Note: the PDK is modified. The flow below ran on ASAP7 with modified .lib files, in which the cells' delays, pin capacitances and power were randomly rescaled. The results are therefore not those of the original ASAP7. The other PDK files (.lef, .gds, wire RC) are unchanged.

$ cat src/rtl/change_dispenser.sv
// change_dispenser: splits a change amount into coins, largest first, and drives one hopper
// request at a time while keeping a per-denomination inventory.
module change_dispenser #(
   parameter int INV_W       = 8,
   parameter int INIT_COUNT  = 20,
   parameter int ACK_TIMEOUT = 64
) (
   input  logic             clk,
   input  logic             reset_n,
   input  logic             start,
   input  logic [15:0]      amount,
   input  logic             load,
   input  logic [2:0]       load_type,
   input  logic [INV_W-1:0] load_count,
   input  logic             coin_ack,
   output logic             coin_req,
   output logic [2:0]       coin_type,
   output logic             busy,
   output logic             done,
   output logic [15:0]      shortfall,
   output logic             fault
);
   localparam int TW = $clog2(ACK_TIMEOUT + 1);
   typedef enum logic [1:0] {IDLE, SELECT, WAIT_ACK, DONE} state_t;
   state_t           state, state_n;
   logic [15:0]      remain, remain_n, shortfall_n;
   logic [TW-1:0]    tmo, tmo_n;
   logic [INV_W-1:0] inv [6];
   logic [INV_W-1:0] inv_n [6];
   logic             coin_req_n, done_n, fault_n, found;
   logic [2:0]       coin_type_n, pick;
   function automatic logic [15:0] value(input logic [2:0] t);
      return t == 3'd0 ? 16'd500 : t == 3'd1 ? 16'd100 : t == 3'd2 ? 16'd25 :
             t == 3'd3 ? 16'd10 : t == 3'd4 ? 16'd5 : 16'd1;
   endfunction
   // Scan from the smallest coin upward so the largest eligible coin wins.
   always_comb begin
      found = 1'b0;
      pick  = 3'd0;
      for (int i = 5; i >= 0; i--)
         if (inv[i] != '0 && value(3'(i)) <= remain) begin
            found = 1'b1;
            pick  = 3'(i);
         end
   end
   always_comb begin
      state_n     = state;
      remain_n    = remain;
      tmo_n       = tmo;
      coin_req_n  = coin_req;
      coin_type_n = coin_type;
      shortfall_n = shortfall;
      fault_n     = fault;
      inv_n       = inv;
      case (state)
         IDLE: begin
            for (int i = 0; i < 6; i++)
               if (load && load_type == 3'(i)) inv_n[i] = load_count;
            if (start) begin
               remain_n = amount;
               state_n  = amount == 16'd0 ? DONE : SELECT;
               if (amount == 16'd0) shortfall_n = '0;
            end
         end
         SELECT: begin
            if (found) begin
               coin_type_n = pick;
               coin_req_n  = 1'b1;
               tmo_n       = '0;
               state_n     = WAIT_ACK;
            end else begin
               shortfall_n = remain;
               state_n     = DONE;
            end
         end
         WAIT_ACK: begin
            if (coin_ack) begin
               coin_req_n = 1'b0;
               remain_n   = remain - value(coin_type);
               for (int i = 0; i < 6; i++)
                  if (coin_type == 3'(i)) inv_n[i] = inv[i] - INV_W'(1);
               state_n = SELECT;
            end else if (tmo == TW'(ACK_TIMEOUT - 1)) begin
               coin_req_n  = 1'b0;
               fault_n     = 1'b1;
               shortfall_n = remain;
               state_n     = DONE;
            end else begin
               tmo_n = tmo + TW'(1);
            end
         end
         default: state_n = IDLE;
      endcase
      done_n = state_n == DONE;
   end
   always_ff @(posedge clk) begin
      if (!reset_n) begin
         state     <= IDLE;
         remain    <= '0;
         tmo       <= '0;
         coin_req  <= 1'b0;
         coin_type <= 3'd0;
         done      <= 1'b0;
         shortfall <= '0;
         fault     <= 1'b0;
         for (int i = 0; i < 6; i++) inv[i] <= INV_W'(INIT_COUNT);
      end else begin
         state     <= state_n;
         remain    <= remain_n;
         tmo       <= tmo_n;
         coin_req  <= coin_req_n;
         coin_type <= coin_type_n;
         done      <= done_n;
         shortfall <= shortfall_n;
         fault     <= fault_n;
         inv       <= inv_n;
      end
   end
   assign busy = state != IDLE;
endmodule

$ cat config.mk
export PLATFORM = asap7
export DESIGN_NAME = change_dispenser
export DESIGN_NICKNAME = d
export VERILOG_FILES = /design/src/rtl/change_dispenser.sv
export SDC_FILE = /design/constraint.sdc
export NUM_CORES = 1
export LEC_CHECK = 0
export BUFFER_PORTS_ARGS = -buffer_cell BUFx2_ASAP7_75t_R
export CORE_ASPECT_RATIO = 0.8
export CORE_MARGIN = 2.5
export CORE_UTILIZATION = 47
export CORNER = TC
export DETAILED_ROUTE_END_ITERATION = 8
export GPL_TIMING_DRIVEN = 0
export PLACE_DENSITY = 0.65
export SLEW_MARGIN = 40
export SYNTH_ARGS = -nofsm -noshare
export SYNTH_HDL_FRONTEND = slang
export SYNTH_SLANG_ARGS = --single-unit
export TC_NLDM_LIB_FILES = /design/modified/asap7sc7p5t_AO_RVT_TT_nldm_211120.lib /design/modified/asap7sc7p5t_INVBUF_RVT_TT_nldm_220122.lib /design/modified/asap7sc7p5t_OA_RVT_TT_nldm_211120.lib /design/modified/asap7sc7p5t_SIMPLE_RVT_TT_nldm_211120.lib /design/modified/asap7sc7p5t_SEQ_RVT_TT_nldm_220123.lib
$ cat constraint.sdc
# times in ps, capacitances in fF
create_clock -name clk -period 530 [get_ports clk]
set_input_delay 0 -clock clk [delete_from_list [all_inputs] [get_ports clk]]
set_output_delay 0 -clock clk [all_outputs]
set_load 2 [all_outputs]
$ cat asap7_excerpts/config.mk
# Some lines of asap7/config.mk
# The design's config.mk overrides what is set with ?=.
export DONT_USE_CELLS          = *x1p*_ASAP7* *xp*_ASAP7*
export DONT_USE_CELLS          += SDF* ICG*
export PLACE_DENSITY ?= 0.60
export MIN_ROUTING_LAYER       ?= M2
export MIN_CLK_ROUTING_LAYER   ?= M4
export MAX_ROUTING_LAYER       ?= M7
$ cat asap7_excerpts/tech.lef
# Some lines of asap7/lef/asap7_tech_1x_201209.lef
LAYER M2
  TYPE ROUTING ;
  DIRECTION HORIZONTAL ;
  WIDTH 0.018 ;
  PITCH 0.045 0.036 ;
END M2
LAYER M3
  TYPE ROUTING ;
  DIRECTION VERTICAL ;
  PITCH 0.036 ;
  WIDTH 0.018 ;
END M3
LAYER M4
  TYPE ROUTING ;
  DIRECTION HORIZONTAL ;
  PITCH 0.048 ;
  WIDTH 0.024 ;
END M4
LAYER M5
  TYPE ROUTING ;
  DIRECTION VERTICAL ;
  PITCH 0.048 ;
  WIDTH 0.024 ;
END M5
LAYER M6
  TYPE ROUTING ;
  DIRECTION HORIZONTAL ;
  PITCH 0.064 ;
  WIDTH 0.032 ;
END M6
LAYER M7
  TYPE ROUTING ;
  DIRECTION VERTICAL ;
  PITCH 0.064 ;
  WIDTH 0.032 ;
  TYPE ROUTING ;
  DIRECTION VERTICAL ;
END M7
# Some lines of asap7/lef/asap7sc7p5t_28_R_1x_220121a.lef
SITE asap7sc7p5t
  CLASS CORE ;
  SIZE 0.054 BY 0.270 ;
END asap7sc7p5t
$ cat asap7_excerpts/setRC.tcl
# Some lines of asap7/setRC.tcl
# kohm/um and fF/um, for estimates until the routed wires are extracted.
set_layer_rc -layer M2 -resistance 4.62311E-02 -capacitance 1.84542E-01
set_layer_rc -layer M3 -resistance 3.63251E-02 -capacitance 1.53955E-01
set_layer_rc -layer M4 -resistance 2.03083E-02 -capacitance 1.89434E-01
set_layer_rc -layer M5 -resistance 1.93005E-02 -capacitance 1.71593E-01
set_layer_rc -layer M6 -resistance 1.18619E-02 -capacitance 1.76146E-01
set_layer_rc -layer M7 -resistance 1.25311E-02 -capacitance 1.47030E-01
set_wire_rc -signal -resistance 3.23151E-02 -capacitance 1.73323E-01
set_wire_rc -clock -resistance 5.13971E-02 -capacitance 1.44549E-01
$ cat asap7_excerpts/modified/cells.lib
/* modified .lib: these are not the original PDK's values */
/* Excerpt of the modified library that the flow read. Cells: for some kinds of gate, the type with
   the most total area after synthesis of run 1. It also covers part of the worst setup path after
   layout of run 1. Delay tables are given for some arcs of that path, cut to the rows and columns
   near its slews and loads. Of an arc's conditions, only those that set its delay on the path are
   kept. The other tables are samples, cut to their first index points. All files have the units and
   conditions of the first. Other cells, attributes and tables are omitted. */
/* /design/modified/asap7sc7p5t_AO_RVT_TT_nldm_211120.lib (modified) */
library (asap7sc7p5t_AO_RVT_TT_nldm_211120) {
  delay_model : table_lookup;
  capacitive_load_unit (1,ff);
  leakage_power_unit : "1pW";
  time_unit : "1ps";
  voltage_unit : "1V";
  nom_voltage : 0.7;
  lu_table_template (delay_template_7x7_x1) {
    variable_1 : input_net_transition;
    variable_2 : total_output_net_capacitance;
  }
  power_lut_template (power_template_7x7_x1) {
    variable_1 : input_transition_time;
    variable_2 : total_output_net_capacitance;
  }
  cell (AO21x1_ASAP7_75t_R) {
    area : 0.08748;
    leakage_power () {
      value : 129.826;
    }
    pin (Y) {
      direction : output;
      function : "(A1 * A2) + (B)";
      internal_power () {
        related_pin : "B";
        when : "(!A1 * !A2)";
        rise_power (power_template_7x7_x1) {
          index_1 ("5, 10");
          index_2 ("0.72, 1.44, 2.88");
          values ( \
            "0.0606432, 0.0630756, 0.065067", \
            "0.0581472, 0.0604422, 0.0625068" \
          );
        }
      }
    }
    pin (A1) {
      direction : input;
      capacitance : 0.578266;
      rise_capacitance : 0.578266;
      fall_capacitance : 0.569378;
    }
    pin (A2) {
      direction : input;
      capacitance : 0.592821;
      rise_capacitance : 0.592821;
      fall_capacitance : 0.592394;
    }
    pin (B) {
      direction : input;
      capacitance : 0.593566;
      rise_capacitance : 0.58709;
      fall_capacitance : 0.593566;
    }
  }
  cell (AO32x1_ASAP7_75t_R) {
    area : 0.11664;
    pin (Y) {
      direction : output;
      function : "(A1 * A2 * A3) + (B1 * B2)";
      timing () {
        related_pin : "B1";
        timing_sense : positive_unate;
        timing_type : combinational;
        when : "(A1 * A2 * !A3 * B2)";
        cell_rise (delay_template_7x7_x1) {
          index_1 ("10, 20");
          index_2 ("0.72, 1.44, 2.88");
          values ( \
            "21.4698, 24.9522, 30.8202", \
            "24.1937, 27.6461, 33.5291" \
          );
        }
      }
    }
    pin (A1) {
      direction : input;
      capacitance : 0.522495;
      rise_capacitance : 0.518451;
      fall_capacitance : 0.522495;
    }
    pin (A2) {
      direction : input;
      capacitance : 0.433547;
      rise_capacitance : 0.433547;
      fall_capacitance : 0.429709;
    }
    pin (A3) {
      direction : input;
      capacitance : 0.48394;
      rise_capacitance : 0.48394;
      fall_capacitance : 0.479493;
    }
    pin (B1) {
      direction : input;
      capacitance : 0.460773;
      rise_capacitance : 0.460773;
      fall_capacitance : 0.460758;
    }
    pin (B2) {
      direction : input;
      capacitance : 0.417178;
      rise_capacitance : 0.417178;
      fall_capacitance : 0.411293;
    }
  }
}
/* /design/modified/asap7sc7p5t_INVBUF_RVT_TT_nldm_220122.lib (modified) */
library (asap7sc7p5t_INVBUF_RVT_TT_nldm_211120) {
  lu_table_template (delay_template_7x7_x1) {
    variable_1 : input_net_transition;
    variable_2 : total_output_net_capacitance;
  }
  cell (BUFx2_ASAP7_75t_R) {
    area : 0.0729;
    leakage_power () {
      value : 207.368;
    }
    pin (Y) {
      direction : output;
      function : "A";
      timing () {
        related_pin : "A";
        timing_sense : positive_unate;
        timing_type : combinational;
        cell_rise (delay_template_7x7_x1) {
          index_1 ("10, 20, 40, 80");
          index_2 ("1.44, 2.88, 5.76, 11.52");
          values ( \
            "23.1046, 27.1124, 34.6247, 48.6638", \
            "27.0934, 31.1283, 38.4728, 52.5087", \
            "33.7075, 37.8688, 45.2899, 59.3858", \
            "42.6701, 46.9554, 54.4303, 68.6019" \
          );
        }
      }
    }
    pin (A) {
      direction : input;
      capacitance : 0.587707;
      rise_capacitance : 0.587707;
      fall_capacitance : 0.587653;
    }
  }
  cell (INVx1_ASAP7_75t_R) {
    area : 0.04374;
    leakage_power () {
      value : 73.1571;
    }
    pin (Y) {
      direction : output;
      function : "!A";
      timing () {
        related_pin : "A";
        timing_sense : negative_unate;
        timing_type : combinational;
        cell_fall (delay_template_7x7_x1) {
          index_1 ("40, 80, 160");
          index_2 ("1.44, 2.88, 5.76");
          values ( \
            "13.1887, 18.1916, 25.9363", \
            "17.5512, 24.5655, 34.8854", \
            "23.1168, 32.8305, 47.1589" \
          );
        }
      }
    }
    pin (A) {
      direction : input;
      capacitance : 0.650924;
      rise_capacitance : 0.650924;
      fall_capacitance : 0.650629;
    }
  }
}
/* /design/modified/asap7sc7p5t_OA_RVT_TT_nldm_211120.lib (modified) */
library (asap7sc7p5t_OA_RVT_TT_nldm_211120) {
  lu_table_template (delay_template_7x7_x1) {
    variable_1 : input_net_transition;
    variable_2 : total_output_net_capacitance;
  }
  power_lut_template (power_template_7x7_x1) {
    variable_1 : input_transition_time;
    variable_2 : total_output_net_capacitance;
  }
  cell (OA21x2_ASAP7_75t_R) {
    area : 0.10206;
    leakage_power () {
      value : 161.818;
    }
    pin (Y) {
      direction : output;
      function : "(A1 * B) + (A2 * B)";
      timing () {
        related_pin : "B";
        timing_sense : positive_unate;
        timing_type : combinational;
        when : "(A1 * !A2)";
        cell_fall (delay_template_7x7_x1) {
          index_1 ("20, 40, 80");
          index_2 ("2.88, 5.76");
          values ( \
            "22.2573, 26.8094", \
            "27.7138, 32.3464", \
            "35.3087, 40.1318" \
          );
        }
      }
      internal_power () {
        related_pin : "B";
        when : "(!A1 * A2)";
        rise_power (power_template_7x7_x1) {
          index_1 ("5, 10, 20");
          index_2 ("1.44, 2.88, 5.76");
          values ( \
            "0.151036, 0.158335, 0.16574", \
            "0.147816, 0.154895, 0.162489", \
            "0.144177, 0.147455, 0.155703" \
          );
        }
      }
    }
    pin (A1) {
      direction : input;
      capacitance : 0.549137;
      rise_capacitance : 0.541674;
      fall_capacitance : 0.549137;
    }
    pin (A2) {
      direction : input;
      capacitance : 0.579042;
      rise_capacitance : 0.578085;
      fall_capacitance : 0.579042;
    }
    pin (B) {
      direction : input;
      capacitance : 0.566927;
      rise_capacitance : 0.566927;
      fall_capacitance : 0.55946;
    }
  }
}
/* /design/modified/asap7sc7p5t_SIMPLE_RVT_TT_nldm_211120.lib (modified) */
library (asap7sc7p5t_SIMPLE_RVT_TT_nldm_211120) {
  lu_table_template (delay_template_7x7_x1) {
    variable_1 : input_net_transition;
    variable_2 : total_output_net_capacitance;
  }
  cell (AND3x1_ASAP7_75t_R) {
    area : 0.08748;
    leakage_power () {
      value : 116.882;
    }
    pin (Y) {
      direction : output;
      function : "(A * B * C)";
      timing () {
        related_pin : "A";
        timing_sense : positive_unate;
        timing_type : combinational;
        cell_rise (delay_template_7x7_x1) {
          index_1 ("5, 10");
          index_2 ("0.72, 1.44");
          values ( \
            "20.589, 24.1445", \
            "21.8071, 25.407" \
          );
        }
      }
    }
    pin (A) {
      direction : input;
      capacitance : 0.572062;
      rise_capacitance : 0.571429;
      fall_capacitance : 0.572062;
    }
    pin (B) {
      direction : input;
      capacitance : 0.536425;
      rise_capacitance : 0.536425;
      fall_capacitance : 0.524868;
    }
    pin (C) {
      direction : input;
      capacitance : 0.535721;
      rise_capacitance : 0.535721;
      fall_capacitance : 0.523099;
    }
  }
  cell (FAx1_ASAP7_75t_R) {
    area : 0.20412;
    leakage_power () {
      value : 314.04;
    }
    pin (CON) {
      direction : output;
      function : "(!A * !B) + (!A * !CI) + (!B * !CI)";
      timing () {
        related_pin : "CI";
        timing_sense : negative_unate;
        timing_type : combinational;
        when : "(A * !B)";
        cell_fall (delay_template_7x7_x1) {
          index_1 ("20, 40, 80");
          index_2 ("1.44, 2.88, 5.76");
          values ( \
            "20.8792, 28.5211, 43.4172", \
            "26.711, 34.3474, 49.4232", \
            "34.8736, 45.0482, 61.7236" \
          );
        }
      }
    }
    pin (SN) {
      direction : output;
      function : "(A * B * !CI) + (A * !B * CI) + (!A * B * CI) + (!A * !B * !CI)";
    }
    pin (A) {
      direction : input;
      capacitance : 1.99139;
      rise_capacitance : 1.98739;
      fall_capacitance : 1.99139;
    }
    pin (B) {
      direction : input;
      capacitance : 2.17641;
      rise_capacitance : 2.17549;
      fall_capacitance : 2.17641;
    }
    pin (CI) {
      direction : input;
      capacitance : 1.62896;
      rise_capacitance : 1.62661;
      fall_capacitance : 1.62896;
    }
  }
  cell (NAND2x1_ASAP7_75t_R) {
    area : 0.08748;
    leakage_power () {
      value : 124.993;
    }
    pin (Y) {
      direction : output;
      function : "(!A) + (!B)";
    }
    pin (A) {
      direction : input;
      capacitance : 1.18822;
      rise_capacitance : 1.18822;
      fall_capacitance : 1.14477;
    }
    pin (B) {
      direction : input;
      capacitance : 1.1884;
      rise_capacitance : 1.18661;
      fall_capacitance : 1.1884;
    }
  }
  cell (NAND3x1_ASAP7_75t_R) {
    area : 0.16038;
    pin (Y) {
      direction : output;
      function : "(!A) + (!B) + (!C)";
      timing () {
        related_pin : "B";
        timing_sense : negative_unate;
        timing_type : combinational;
        cell_rise (delay_template_7x7_x1) {
          index_1 ("10, 20, 40");
          index_2 ("0.72, 1.44, 2.88");
          values ( \
            "12.6965, 15.4634, 20.825", \
            "15.9625, 18.7433, 24.0741", \
            "21.4804, 25.0009, 30.8668" \
          );
        }
      }
    }
    pin (A) {
      direction : input;
      capacitance : 1.5523;
      rise_capacitance : 1.55099;
      fall_capacitance : 1.5523;
    }
    pin (B) {
      direction : input;
      capacitance : 1.5124;
      rise_capacitance : 1.5124;
      fall_capacitance : 1.4486;
    }
    pin (C) {
      direction : input;
      capacitance : 1.4496;
      rise_capacitance : 1.4496;
      fall_capacitance : 1.37978;
    }
  }
  cell (NOR2x1_ASAP7_75t_R) {
    area : 0.08748;
    leakage_power () {
      value : 131.3;
    }
    pin (Y) {
      direction : output;
      function : "(!A * !B)";
      timing () {
        related_pin : "A";
        timing_sense : negative_unate;
        timing_type : combinational;
        cell_rise (delay_template_7x7_x1) {
          index_1 ("5, 10, 20");
          index_2 ("0.72, 1.44");
          values ( \
            "8.26157, 10.759", \
            "9.60001, 12.1172", \
            "11.7251, 14.526" \
          );
        }
      }
    }
    pin (A) {
      direction : input;
      capacitance : 0.881197;
      rise_capacitance : 0.848094;
      fall_capacitance : 0.881197;
    }
    pin (B) {
      direction : input;
      capacitance : 0.895118;
      rise_capacitance : 0.895118;
      fall_capacitance : 0.892945;
    }
  }
  cell (OR3x1_ASAP7_75t_R) {
    area : 0.08748;
    leakage_power () {
      value : 95.8229;
    }
    pin (Y) {
      direction : output;
      function : "(A) + (B) + (C)";
    }
    pin (A) {
      direction : input;
      capacitance : 0.609254;
      rise_capacitance : 0.609254;
      fall_capacitance : 0.607094;
    }
    pin (B) {
      direction : input;
      capacitance : 0.569654;
      rise_capacitance : 0.557995;
      fall_capacitance : 0.569654;
    }
    pin (C) {
      direction : input;
      capacitance : 0.569948;
      rise_capacitance : 0.557202;
      fall_capacitance : 0.569948;
    }
  }
  cell (OR4x1_ASAP7_75t_R) {
    area : 0.10206;
    pin (Y) {
      direction : output;
      function : "(A) + (B) + (C) + (D)";
      timing () {
        related_pin : "C";
        timing_sense : positive_unate;
        timing_type : combinational;
        cell_fall (delay_template_7x7_x1) {
          index_1 ("5, 10, 20");
          index_2 ("0.72, 1.44, 2.88");
          values ( \
            "33.8147, 37.6348, 43.8539", \
            "34.8008, 38.6272, 44.8376", \
            "36.7011, 40.5418, 46.7354" \
          );
        }
      }
    }
    pin (A) {
      direction : input;
      capacitance : 0.61406;
      rise_capacitance : 0.61406;
      fall_capacitance : 0.610273;
    }
    pin (B) {
      direction : input;
      capacitance : 0.568411;
      rise_capacitance : 0.557306;
      fall_capacitance : 0.568411;
    }
    pin (C) {
      direction : input;
      capacitance : 0.56421;
      rise_capacitance : 0.55314;
      fall_capacitance : 0.56421;
    }
    pin (D) {
      direction : input;
      capacitance : 0.584249;
      rise_capacitance : 0.571436;
      fall_capacitance : 0.584249;
    }
  }
  cell (XNOR2x2_ASAP7_75t_R) {
    area : 0.16038;
    leakage_power () {
      value : 231.806;
    }
    pin (Y) {
      direction : output;
      function : "(A * B) + (!A * !B)";
      timing () {
        related_pin : "A";
        timing_sense : positive_unate;
        timing_type : combinational;
        when : "B";
        cell_rise (delay_template_7x7_x1) {
          index_1 ("5, 10, 20");
          index_2 ("1.44, 2.88");
          values ( \
            "16.7581, 19.5862", \
            "17.6417, 20.4695", \
            "19.3621, 22.1805" \
          );
        }
      }
    }
    pin (A) {
      direction : input;
      capacitance : 1.07965;
      rise_capacitance : 1.07492;
      fall_capacitance : 1.07965;
    }
    pin (B) {
      direction : input;
      capacitance : 1.04379;
      rise_capacitance : 1.04379;
      fall_capacitance : 0.927705;
    }
  }
}
/* /design/modified/asap7sc7p5t_SEQ_RVT_TT_nldm_220123.lib (modified) */
library (asap7sc7p5t_SEQ_RVT_TT_nldm_220123) {
  lu_table_template (delay_template_7x7) {
    variable_1 : input_net_transition;
    variable_2 : total_output_net_capacitance;
  }
  power_lut_template (passive_power_template_7x1) {
    variable_1 : input_transition_time;
  }
  cell (DFFHQNx1_ASAP7_75t_R) {
    area : 0.2916;
    leakage_power () {
      value : 181.492;
    }
    pin (QN) {
      direction : output;
      function : "IQN";
      timing () {
        related_pin : "CLK";
        timing_sense : non_unate;
        timing_type : rising_edge;
        cell_rise (delay_template_7x7) {
          index_1 ("20, 40");
          index_2 ("2.88, 5.76, 11.52");
          values ( \
            "68.5678, 82.6731, 107.726", \
            "74.301, 88.4018, 113.469" \
          );
        }
      }
    }
    pin (CLK) {
      direction : input;
      capacitance : 0.460494;
      rise_capacitance : 0.460233;
      fall_capacitance : 0.460494;
      internal_power () {
        when : "(!D * !QN)";
        fall_power (passive_power_template_7x1) {
          index_1 ("5, 10");
          values ( \
            "0.390209, 0.387875" \
          );
        }
      }
    }
    pin (D) {
      direction : input;
      capacitance : 0.542057;
      rise_capacitance : 0.542057;
      fall_capacitance : 0.539035;
    }
    ff (IQN,IQNN) {
      clocked_on : "CLK";
      next_state : "!D";
    }
  }
}
The following results are with the modified .lib, not the original.
# The excerpt's cells in the synthesized netlist of run 1
# synth_cells_by_type
lib_cell	count	total_area_um2
DFFHQNx1	95	27.702
OA21x2	82	8.369
AO21x1	72	6.299
AND3x1	71	6.211
OR3x1	49	4.287
NAND2x1	46	4.024
BUFx2	43	3.135
INVx1	65	2.843
NOR2x1	24	2.100
AO32x1	10	1.166
XNOR2x2	6	0.962
OR4x1	9	0.919
FAx1	2	0.408
NAND3x1	2	0.321
types not in the excerpt (29)	196	22.832
all cells	772	91.577

# Worst setup path after layout of run 1, arc by arc
# Loads are pin plus wire capacitance. Wire resistance can move a delay away from a plain table lookup.
# layout_launch
path_type	register -> register
launch_clock_arrival_ps	84.5
# layout_arcs
lib_cell	pins	edges	input_wire_delay_ps	in_slew_ps	load_fF	cell_delay_ps
DFFHQNx1	CLK to QN	rise to rise	0.0	33.1	3.15	73.5
BUFx2	A to Y	rise to rise	0.2	42.4	7.66	50.1
INVx1	A to Y	rise to fall	0.6	47.6	3.21	20.2
AO21x1	B to Y	fall to fall	0.2	24.1	1.97	26.8
NAND2x1	B to Y	fall to rise	0.2	17.0	2.37	17.7
FAx1	CI to CON	rise to fall	0.2	33.4	3.72	36.7
INVx1	A to Y	fall to rise	0.2	54.3	1.70	18.4
FAx1	CI to CON	rise to fall	0.1	21.4	4.22	35.6
OA21x2	A2 to Y	fall to fall	0.6	59.2	0.63	32.0
AO21x1	B to Y	fall to fall	0.0	8.9	0.55	18.5
AO22x1	A2 to Y	fall to fall	0.1	7.7	3.20	30.8
OA21x2	B to Y	fall to fall	0.6	25.3	2.96	23.7
OR4x1	C to Y	fall to fall	0.4	15.0	1.69	40.6
NAND3x1	B to Y	fall to rise	0.2	20.3	0.58	15.5
AO32x1	B1 to Y	rise to rise	0.0	17.0	0.80	23.7
BUFx2	A to Y	rise to rise	0.1	12.8	0.62	21.9
# layout_path_end
t_arrival_ps	574.2
required_time_ps	605.1
path_slack_ps	30.8

The following results are with the modified .lib, not the original.
==> metrics.md, run 1 <==
| Metric | Value |
|---|---|
| Finished Cell Area | approximately 110 um^2 |
| Setup Fix Bufs, Post-CTS | 0 |
| Post-synth top area share | 0.302 |
| Port bufs | 53 |
| Main synth FF type | DFFHQNx1 |
| Synth area leaders | DFFHQNx1 (30%), OA21x2 (9.1%), AO21x1 (6.9%), AND3x1 (6.8%), OR3x1 (4.7%) |
| Sw Share | 0.388 |
| Setup TNS | 0 ps |
| Post-Layout Cell Count | 1006 |
| Reg clk slew, reported paths | 36 ps |
| Crit. Startpoint | coin_type[2] |
| Syn-to-layout area delta | 15.2% |
| Area of the multi-input gates | 57.0 um^2 |
| RSZ-0062 raised after global routing | no |
| Leak pwr | 108 nW |
| Post-Syn Area | between 90 and 100 um^2 |
| Die Span Y | ~17 um |
| Hold Startpoint | coin_ack |
| Clock network fraction of total power | 0.308 |
| Drt pass-1 iters | 4 |
| Fin crit period | between 400 and 500 ps |
| Storage cell area | approximately 28 um^2 |
| CTS tree | done |
| Die width | 20.6 um |
| Clock Latency Late Sink | slightly below 90 ps |
| DRT iter0 DRCs | between 150 and 200 |
| # IOs | 55 |
| Max cap viols | 0 |
| Final worst path period share | 0.942 |
| Setup Skew | between 7 and 8 ps |
| Num CTS Buffers | 9 |
| Startpoint Class | flop |
| Most instantiated cells after synthesis | DFFHQNx1 (95), OA21x2 (82), AO21x1 (72) |
| HP Class | in2reg |
| GR Overflow Total | 0 |
| DR DRC count | 0 |
| Max Freq | 2000 MHz |
| Fill count | 1001 |
| FF-to-FF Start | coin_type[2] |
| Post-synthesis average cell area | roughly 0.12 um^2 |
| Vias in the first global route | 7194 |
| Power Internal | about 0.28 mW |
| Relative slew slack | 0.707 |
| Final Hold Viols | 0 |
| Net Count, Synth | roughly 810 |
| Placed cells | roughly 900 |
| Pwr dens | 4340 nW/um^2 |
| Synth warn | 1 |
| Die Area | roughly 360 um^2 |
| Syn Inst Count | between 700 and 800 |
| Setup violators final | 0 |
| Post-synth ARST share | 0 |
| Core area | between 150 and 200 um^2 |
| Worst Setup End Kind | flop |
| Yosys top cell by area | DFFHQNx1 |
| Post-DP HPWL | about 1900 um |
| Pins Over Slew Limit | 0 |
| Worst slew pin tran | ~94 ps |
| Synth unique cells | 43 |
| Via count | approximately 8000 |
| Max VDD drop | roughly 0.0019 V |
| Combinational share of power | 0.335 |
| Hold_buf cts | 75 |
| Placed Area | about 98 um^2 |
| Worst path arrival time | ~570 ps |
| Total Power | 0.458 mW |
| Largest net degree at the start of global routing | 16 |
| Share of cells above drive strength 1 | 0.398 |
| First-pass GRT wire length | 3870 um |
| Via density | around 8 |
| Root Buffer | BUFx4 |
| Total Nets Final | 945 |
| H-tree Lvls | 3 |
| Fin util | 0.558 |
| Antenna Nets Post-Route | 0 |
| Outcome | finished clean |
| DRT Wirelength | 2590 um |
| Count leader, synth | DFFHQNx1 |
| Inserted Diodes | 0 |
| Number of gates resized after cts | 0 |
| Worst Path Max Fanout | 10 |
| Overall routing resource usage | 0.0841 |
| Clock tree buffer depth | 2 |
| WL per Instance | ~2.6 um |
| WP data required | slightly above 600 ps |
| # rows | 45 |
| Setup CP Type | reg2reg |
| Global placer's final weighted congestion | 0.600 |
| Seq pwr share | 0.357 |
| Sink Count | 95 |
| Sequential area share after synthesis | 0.302 |
| Psw | between 0.15 and 0.2 mW |
| Initial Util | 0.485 |
| Seq cells post-synth | 95 |
==> layer usage <==
layer  global-route usage  wire length [um]  vias up  part of all wire
M3                  0.155              1140      696              0.44
M4                 0.0307               361       76              0.14
M5                 0.0205                86        0             0.033
M6                      0                 0        0                 0
M2                  0.202              1000     4320              0.39
M7                      0                 0        -                 0
M1                      -                 -     3048                 -
==> sequential cells by signal, indices dropped and copies added, names as in the netlist <==
signal / flops
coin_req: 1
coin_type: 3
done: 1
fault: 1
inv: 48
remain: 16
shortfall: 16
state: 2
tmo: 7
==> placed cells by master (no fill, tap or decap), drive strengths merged, types with 8 or more instances in the layout <==
| master | Yosys | layout |
|---|---|---|
| AND3 | 71 | 71 |
| AO22 | 8 | 8 |
| AO21 | 72 | 72 |
| OAI21 | 21 | 21 |
| NOR2 | 24 | 24 |
| OA21 | 82 | 82 |
| AND4 | 18 | 18 |
| NAND2 | 46 | 46 |
| INV | 65 | 68 |
| DFFHQN | 95 | 95 |
| AOI21 | 29 | 29 |
| AOI211 | 8 | 8 |
| BUF | 51 | 192 |
| OR4 | 9 | 9 |
| OAI22 | 8 | 8 |
| OR3 | 50 | 50 |
| AO32 | 11 | 11 |
| AND2 | 44 | 44 |
| OA211 | 16 | 16 |
==> cells by family (layout without fill, tap and decap cells) <==
group | after synthesis | after routing | synth area share
AO/OA/AOI/OAI | 268 | 268 | 0.320
XOR/XNOR | 6 | 6 | 0.0105
flip-flops | 95 | 95 | 0.302
AND/OR/NAND/NOR | 284 | 284 | 0.285
buffers and inverters | 116 | 260 | 0.0755
adder cells (fa/ha/maj) | 3 | 3 | 0.00589
==> cell type report <==
cell class                 count  share of cell area
tap                           90              0.0249
buffer                        51              0.0386
clock buffer                  13              0.0162
inverter                      65              0.0270
timing repair buffer         128              0.0885
multi-input combinational    561               0.540
clock inverter                 3             0.00235
sequential                    95               0.263
==> power by group through the flow <==
stage               registers, mW  clock network (mW)  logic [mW]
floorplan                   0.168                   0       0.114
global placement            0.170                   0       0.139
detailed placement          0.170                   0       0.140
CTS                         0.163               0.142       0.151
global route                0.164               0.148       0.159
finish                      0.164               0.141       0.154
==> critical path: stages, from the launching register on <==
cell,delay [ps]
DFFHQNx1,74
BUFx2,50
INVx1,20
AO21x1,27
NAND2x1,18
FAx1,37
INVx1,18
FAx1,36
OA21x2,32
AO21x1,19
AO22x1,31
OA21x2,24
OR4x1,41
NAND3x1,16
AO32x1,24
BUFx2,22
==> worst paths after layout <==
check | slack (ps) | cells past startpoint | end
setup / recovery | 31 | 15 | remain[9]
hold reg to reg | 54 | 1 | fault
hold / removal | 3 | 6 | tmo[0]
setup reg to reg | 31 | 15 | remain[9]
==> metrics by stage <==
stage / setup WS, ps / hold WS [ps]
3_3_place_gp: 55.7 / 39.4
6_report: 30.8 / 2.77
3_5_place_dp: 53.5 / 40.4
4_1_cts: 36.9 / 0.435
2_1_floorplan: 83.6 / 9.39
5_1_grt: 18.0 / 3.08
No activity file was read; power rests on OpenSTA's default activity.
==> run 2, diff against run 1 <==
--- a/config.mk
+++ b/config.mk
@@ -5,8 +5,8 @@
 export SDC_FILE = /design/constraint.sdc
 export NUM_CORES = 1
 export LEC_CHECK = 0
-export BUFFER_PORTS_ARGS = -buffer_cell BUFx2_ASAP7_75t_R
-export CORE_ASPECT_RATIO = 0.8
+export BUFFER_PORTS_ARGS = -buffer_cell BUFx4_ASAP7_75t_R
+export CORE_ASPECT_RATIO = 1.2
 export CORE_MARGIN = 2.5
 export CORE_UTILIZATION = 47
 export CORNER = TC
The following results are with the modified .lib, not the original.
==> metrics.md, run 2 (synthesized netlist as in run 1, its figures left out) <==
| Metric | Value |
|---|---|
| Pins Over Slew Limit | 0 (unchanged) |
| Pwr dens | 4350 nW/um^2 (about the same) |
| Slowest stage delay, CP | 73 ps (about the same) |
| CP bufs+invs | 4 (unchanged) |
| Via density | 7.97 (-1.5%) |
| Max cap viols | 0 (unchanged) |
| Core area | 188 um^2 (-0.27%) |
| Clock tree buffer depth | 2 (unchanged) |
| Setup CP Type | reg2reg |
| CTS tree | done |
| Worst slew pin tran | 94.7 ps (+0.761 ps) |
| Initial Util | 0.486 (+0.00131) |
| Final worst path period share | 0.941 (about the same) |
| Clock Latency Late Sink | 88 ps (about the same) |
| FF-to-FF End | remain[9] |
| Total Power | 0.463 mW (+1.1%) |
| Clock network fraction of total power | 0.314 (+0.006) |
| Seq pwr share | 0.353 (-0.004) |
| Overall routing resource usage | 0.0843 (+0.000215) |
| Largest registers | inv: 48 flops, remain: 16 flops, shortfall: 16 flops |
| Inserted Diodes | 0 (unchanged) |
| # IOs | 55 (unchanged) |
| Most frequent cells in the layout | BUFx2 (104), DFFHQNx1 (95), OA21x2 (82), AO21x1 (72), AND3x1 (71) |
| Sink Count | 95 (unchanged) |
| Root Buffer | BUFx4 |
| Die Span Y | 20.3 um (+16%) |
| Largest net degree at the start of global routing | 16 (unchanged) |
| # rows | 55 (+22%) |
| Setup TNS | 0 ps (unchanged) |
| Drt pass-1 iters | 4 (unchanged) |
| Max VDD drop | 0.00172 V (-9.5%) |
| Combinational share of power | 0.333 (-0.002) |
| Antenna Nets Post-Route | 0 (unchanged) |
| Port bufs | 53 (unchanged) |
| Die Area | 360 um^2 (about the same) |
| HP Class | in2reg |
| Number of gates resized after cts | 0 (unchanged) |
| Outcome | finished clean |
| Fin crit period | 499 ps (-0.228 ps) |
| Power Internal | 0.285 mW (+1.6%) |
| WL per Instance | 2.55 um (-0.88%) |
| R2R setup slack | 31 ps (about the same) |
| Worst Path Max Fanout | 10 (unchanged) |
| Largest register FFs | 48 (unchanged) |
| First-pass GRT wire length | 3890 um (+0.62%) |
| WHS Endpoint | inv[28] |
| Share of cells above drive strength 1 | 0.388 (-0.0100) |
| Die width | 17.7 um (-14%) |
| Startpoint Class | flop |
| Via count | 8054 (-1.1%) |
| Psw | 0.178 mW (+0.25%) |
| Setup violators final | 0 (unchanged) |
| Sw Share | 0.385 (-0.00324) |
| Reg clk slew, reported paths | 36 ps (about the same) |
| RSZ-0062 raised after global routing | no |
| Final Hold Viols | 0 (unchanged) |
| Commonest non-fill, non-tap cell in the layout | BUFx2 |
| Global placer's final weighted congestion | 0.569 (-5.1%) |
| Post-DP HPWL | 1920 um (-0.37%) |
| WHS Path Cells | 6 (unchanged) |
| Fin util | 0.566 (+0.00739) |
| Largest delay contributor family on the critical path | compound AO/OA/AOI/OAI gates |
| Vias in the first global route | 7296 (+1.4%) |
| H-tree Lvls | 3 (unchanged) |
| Setup Skew | 7.25 ps (-0.0190 ps) |
| Worst Setup End Kind | flop |
| WP data required | 606 ps (about the same) |
| DRT iter0 DRCs | 217 (+17%) |
| FF-to-FF Start | coin_type[2] |
| Crit path cell chain | BUFx2 > INVx1 > AO21x1 > NAND2x1 > FAx1 > INVx1 > FAx1 > OA21x2 > AO21x1 > AO22x1 > OA21x2 > OR4x1 > NAND3x1 > AO32x1 > BUFx2 |
| Worst path arrival time | 575 ps (about the same) |
| DRT Wirelength | 2580 um (-0.39%) |
| Hold Startpoint | load_count[4] |
| Relative slew slack | 0.704 (-0.00238) |
| GR Overflow Total | 0 (unchanged) |
| Leak pwr | 113 nW (+3.8%) |
| DR DRC count | 0 (unchanged) |
| Register bank with the most flops | inv |
| Num CTS Buffers | 9 (unchanged) |
| Total Nets Final | 930 (-1.6%) |
| FF-to-FF path depth | 15 (unchanged) |
| CP max stage cell | DFFHQNx1 |
| Syn-to-layout area delta | 16.4% |
| Max Freq | 2000 MHz (about the same) |
-- run 2: stage by stage --
stage | instance area, um^2 | setup slack (ps) | instances | hold WS (ps)
final | 107 | 31.1 | 1011 | 2.15
after global routing | 107 | 17.8 | 1011 | 0.637
after CTS | 107 | 35.6 | 1010 | 0.507
after detailed placement | 100 | 51.4 | 935 | 46.6
after global placement | 100 | 58.1 | 935 | 46.6
after floorplan | 91.6 | 83.6 | 772 | 9.39
-- run 2: final cells by class --
type | instances | area, um^2
clock buffer | 13 | 1.78
fill | 1052 | 81.9
multi-input combinational | 561 | 57.0
sequential | 95 | 27.7
clock inverter | 3 | 0.248
buffer | 51 | 4.07
timing repair buffer | 113 | 9.78
inverter | 65 | 2.84
tap | 110 | 3.21
-- run 2: how the worst max path moves through the flow --
stage	to	cells past startpoint	from	slack (ps)
after global placement	remain[15]	12	coin_type[2]	58
after floorplan	remain[15]	12	coin_type[2]	84
after detailed placement	remain[15]	13	coin_type[2]	51
after global routing	remain[9]	15	coin_type[2]	18
final	remain[9]	15	coin_type[2]	31
after CTS	remain[9]	15	coin_type[2]	36
-- run 2: routing by layer --
layer | wire (um) | vias to the layer above | GRT usage
M3 | 1380 | 535 | 0.194
M6 | 0 | 4 | 0
M1 | - | 3018 | -
M2 | 901 | 4407 | 0.172
M7 | 0 | - | 0
M4 | 221 | 84 | 0.0161
M5 | 78 | 6 | 0.0207
-- run 2: repair_timing --
| action | CTS | global route |
|---|---|---|
| endpoints found under the hold margin | 79 | 1 |
| setup buffers | 0 | 0 |
| hold buffers | 59 | 1 |
-- run 2: power groups by stage --
stage	Combinational (mW)	Clock [mW]	Sequential (mW)
after floorplan	0.114	0	0.168
after detailed placement	0.143	0	0.170
final	0.154	0.145	0.164
after CTS	0.152	0.145	0.164
after global routing	0.159	0.152	0.164
after global placement	0.142	0	0.170
-- run 2: worst register-to-register path, stage by stage, from the launching register on --
cell and delay, ps:
DFFHQNx1 73, BUFx2 50, INVx1 21, AO21x1 27
NAND2x1 19, FAx1 39, INVx1 19, FAx1 34
OA21x2 32, AO21x1 19, AO22x1 31, OA21x2 25
OR4x1 40, NAND3x1 16, AO32x1 24, BUFx2 22
==> run 3, diff against run 2 <==
--- a/config.mk
+++ b/config.mk
@@ -12,6 +12,7 @@
 export CORNER = TC
 export DETAILED_ROUTE_END_ITERATION = 8
 export GPL_TIMING_DRIVEN = 0
+export HOLD_SLACK_MARGIN = 8.0
 export PLACE_DENSITY = 0.65
 export SLEW_MARGIN = 40
 export SYNTH_ARGS = -nofsm -noshare
The following results are with the modified .lib, not the original.
==> metrics.md, run 3 (synthesized netlist as in run 1, its figures left out) <==
| Metric | Value |
|---|---|
| Via count | 8047 (-0.087%) |
| Setup violators final | 0 (unchanged) |
| Drt pass-1 iters | 5 (+1) |
| Post-DP HPWL | 1920 um (unchanged) |
| Die width | 17.7 um (unchanged) |
| Share of cells above drive strength 1 | 0.402 (+0.0133) |
| Max cap viols | 0 (unchanged) |
| Final worst path period share | 0.940 (-0.00120) |
| FF-to-FF End | remain[9] |
| Largest net degree at the start of global routing | 16 (unchanged) |
| Worst Setup End Kind | flop |
| Worst path depth | 15 (unchanged) |
| Initial Util | 0.486 (unchanged) |
| Clock Latency Late Sink | 87 ps (about the same) |
| Max Freq | 2010 MHz (+0.13%) |
| CP max stage cell | DFFHQNx1 |
| Setup Skew | 7.13 ps (-0.123 ps) |
| Worst Path Max Fanout | 10 (unchanged) |
| Worst slew pin tran | 96.2 ps (+1.54 ps) |
| Setup TNS | 0 ps (unchanged) |
| Crit path to | remain[9] |
| Antenna Nets Post-Route | 0 (unchanged) |
| # rows | 55 (unchanged) |
| Die Area | 360 um^2 (unchanged) |
| Syn-to-layout area delta | 18.0% |
| Most frequent cells in the layout | BUFx2 (124), DFFHQNx1 (95), OA21x2 (82), AO21x1 (72), AND3x1 (71) |
| Relative slew slack | 0.699 (-0.00481) |
| CTS tree | done |
| Startpoint Class | flop |
| Final Hold Viols | 0 (unchanged) |
| Total Power | 0.466 mW (+0.58%) |
| M3 WL | 1390 um (+0.87%) |
| Total Nets Final | 950 (+2.2%) |
| H-tree Lvls | 3 (unchanged) |
| Sum of routed wire segments on M2 | 918 um (+1.9%) |
| GR Overflow Total | 0 (unchanged) |
| CP bufs+invs | 4 (unchanged) |
| FF-to-FF Start | coin_type[2] |
| DR DRC count | 0 (unchanged) |
| Via density | 7.81 (-2.0%) |
| Pins Over Slew Limit | 0 (unchanged) |
| Register bank with the most flops | inv |
| WP data required | 604 ps (-2 ps) |
| Reg clk slew, reported paths | 34 ps (-2 ps) |
| Pwr dens | 4310 nW/um^2 (-0.77%) |
| Largest register FFs | 48 (unchanged) |
| Largest registers | inv: 48 flops, remain: 16 flops, shortfall: 16 flops |
| RSZ-0062 raised after global routing | no |
| Leak pwr | 115 nW (+2.1%) |
| M4 routed WL | 212 um (-4.1%) |
| First-pass GRT wire length | 3940 um (+1.2%) |
| WL per Instance | 2.52 um (-1.2%) |
| Port bufs | 53 (unchanged) |
| Worst path arrival time | 572 ps (-3 ps) |
| Core area | 188 um^2 (unchanged) |
| Global placer's final weighted congestion | 0.569 (unchanged) |
| WHS Path Cells | 6 (unchanged) |
| Root Buffer | BUFx4 |
| Largest delay contributor family on the critical path | compound AO/OA/AOI/OAI gates |
| Vias in the first global route | 7437 (+1.9%) |
| HP Class | in2reg |
| Sink Count | 95 (unchanged) |
| DRT iter0 DRCs | 229 (+5.5%) |
| Overall routing resource usage | 0.0850 (+0.000692) |
| R2R setup slack | 32 ps (about the same) |
| Commonest non-fill, non-tap cell in the layout | BUFx2 |
| Fill count | 1049 (-0.29%) |
| # IOs | 55 (unchanged) |
| Crit path cell chain | BUFx2 > INVx1 > AO21x1 > NAND2x1 > FAx1 > INVx1 > FAx1 > OA21x2 > AO21x1 > AO22x1 > OA21x2 > OR4x1 > NAND3x1 > AO32x1 > BUFx2 |
| Inserted Diodes | 0 (unchanged) |
| Die Span Y | 20.3 um (unchanged) |
| DRT Wirelength | 2600 um (+0.74%) |
| FF-to-FF path depth | 15 (unchanged) |
| Clock tree buffer depth | 2 (unchanged) |
| Max VDD drop | 0.00153 V (-11%) |
| Num CTS Buffers | 9 (unchanged) |
| Setup CP Type | reg2reg |
| Setup Fix Bufs, Post-CTS | 0 (unchanged) |
| Crit. Startpoint | coin_type[2] |
| Slowest stage delay, CP | 73 ps (about the same) |
| Outcome | finished clean |
| Fin crit period | 498 ps (-0.633 ps) |
[run 3: worst min path at each step]
stage                  start         end  slack, ps
2_1_floorplan       coin_ack       fault          9
4_1_cts                start        done         10
3_5_place_dp   load_count[0]     inv[40]         47
6_report               start        done         16
5_1_grt           amount[14]  remain[14]          8
3_3_place_gp   load_count[0]     inv[40]         47
[run 3: power by group]
| part | internal [mW] | total, mW | switching [mW] |
|---|---|---|---|
| logic | 0.0669 | 0.157 | 0.0901 |
| clock network | 0.0677 | 0.145 | 0.0775 |
| registers | 0.153 | 0.164 | 0.0112 |
[run 3: through the flow]
step                      hold slack, ps   util  area, um^2  instances  worst slack [ps]
after global routing                8.42  0.573         108       1031              17.8
after detailed placement            46.6  0.532         100        935              51.4
after floorplan                     9.39      -        91.6        772              83.6
final                               15.6  0.573         108       1031              31.7
after global placement              46.6  0.532         100        935              58.1
after CTS                           10.0  0.573         108       1030              35.6
[run 3: timing repair]
action | CTS | global route
hold endpoints to repair | 87 | 1
endpoints found under the setup margin | 0 | 0
hold buffers | 79 | 1
resized for setup | 0 | 0
[run 3: tightest hold or removal path, cell delays in order]
cell,delay (ps)
BUFx4,28
AO21x1,20
NAND2x1,21
OA21x2,22
AOI21x1,8
AND2x2,19
[run 3: cell type report]
cell class                 instances  area, um^2  area share
clock buffer                      13        1.78      0.0165
multi-input combinational        561        57.0       0.527
clock inverter                     3       0.248     0.00229
buffer                            51        4.07      0.0376
tap                              110        3.21      0.0297
inverter                          65        2.84      0.0263
timing repair buffer             133        11.2       0.104
sequential                        95        27.7       0.256
[run 3: metal layers]
metal,up-vias,global-route usage,part of all wire
M1,3058,-,-
M2,4408,0.171,0.35
M3,503,0.195,0.53
M4,78,0.0181,0.082
M5,0,0.0225,0.030
M6,0,0,0
M7,-,0,0
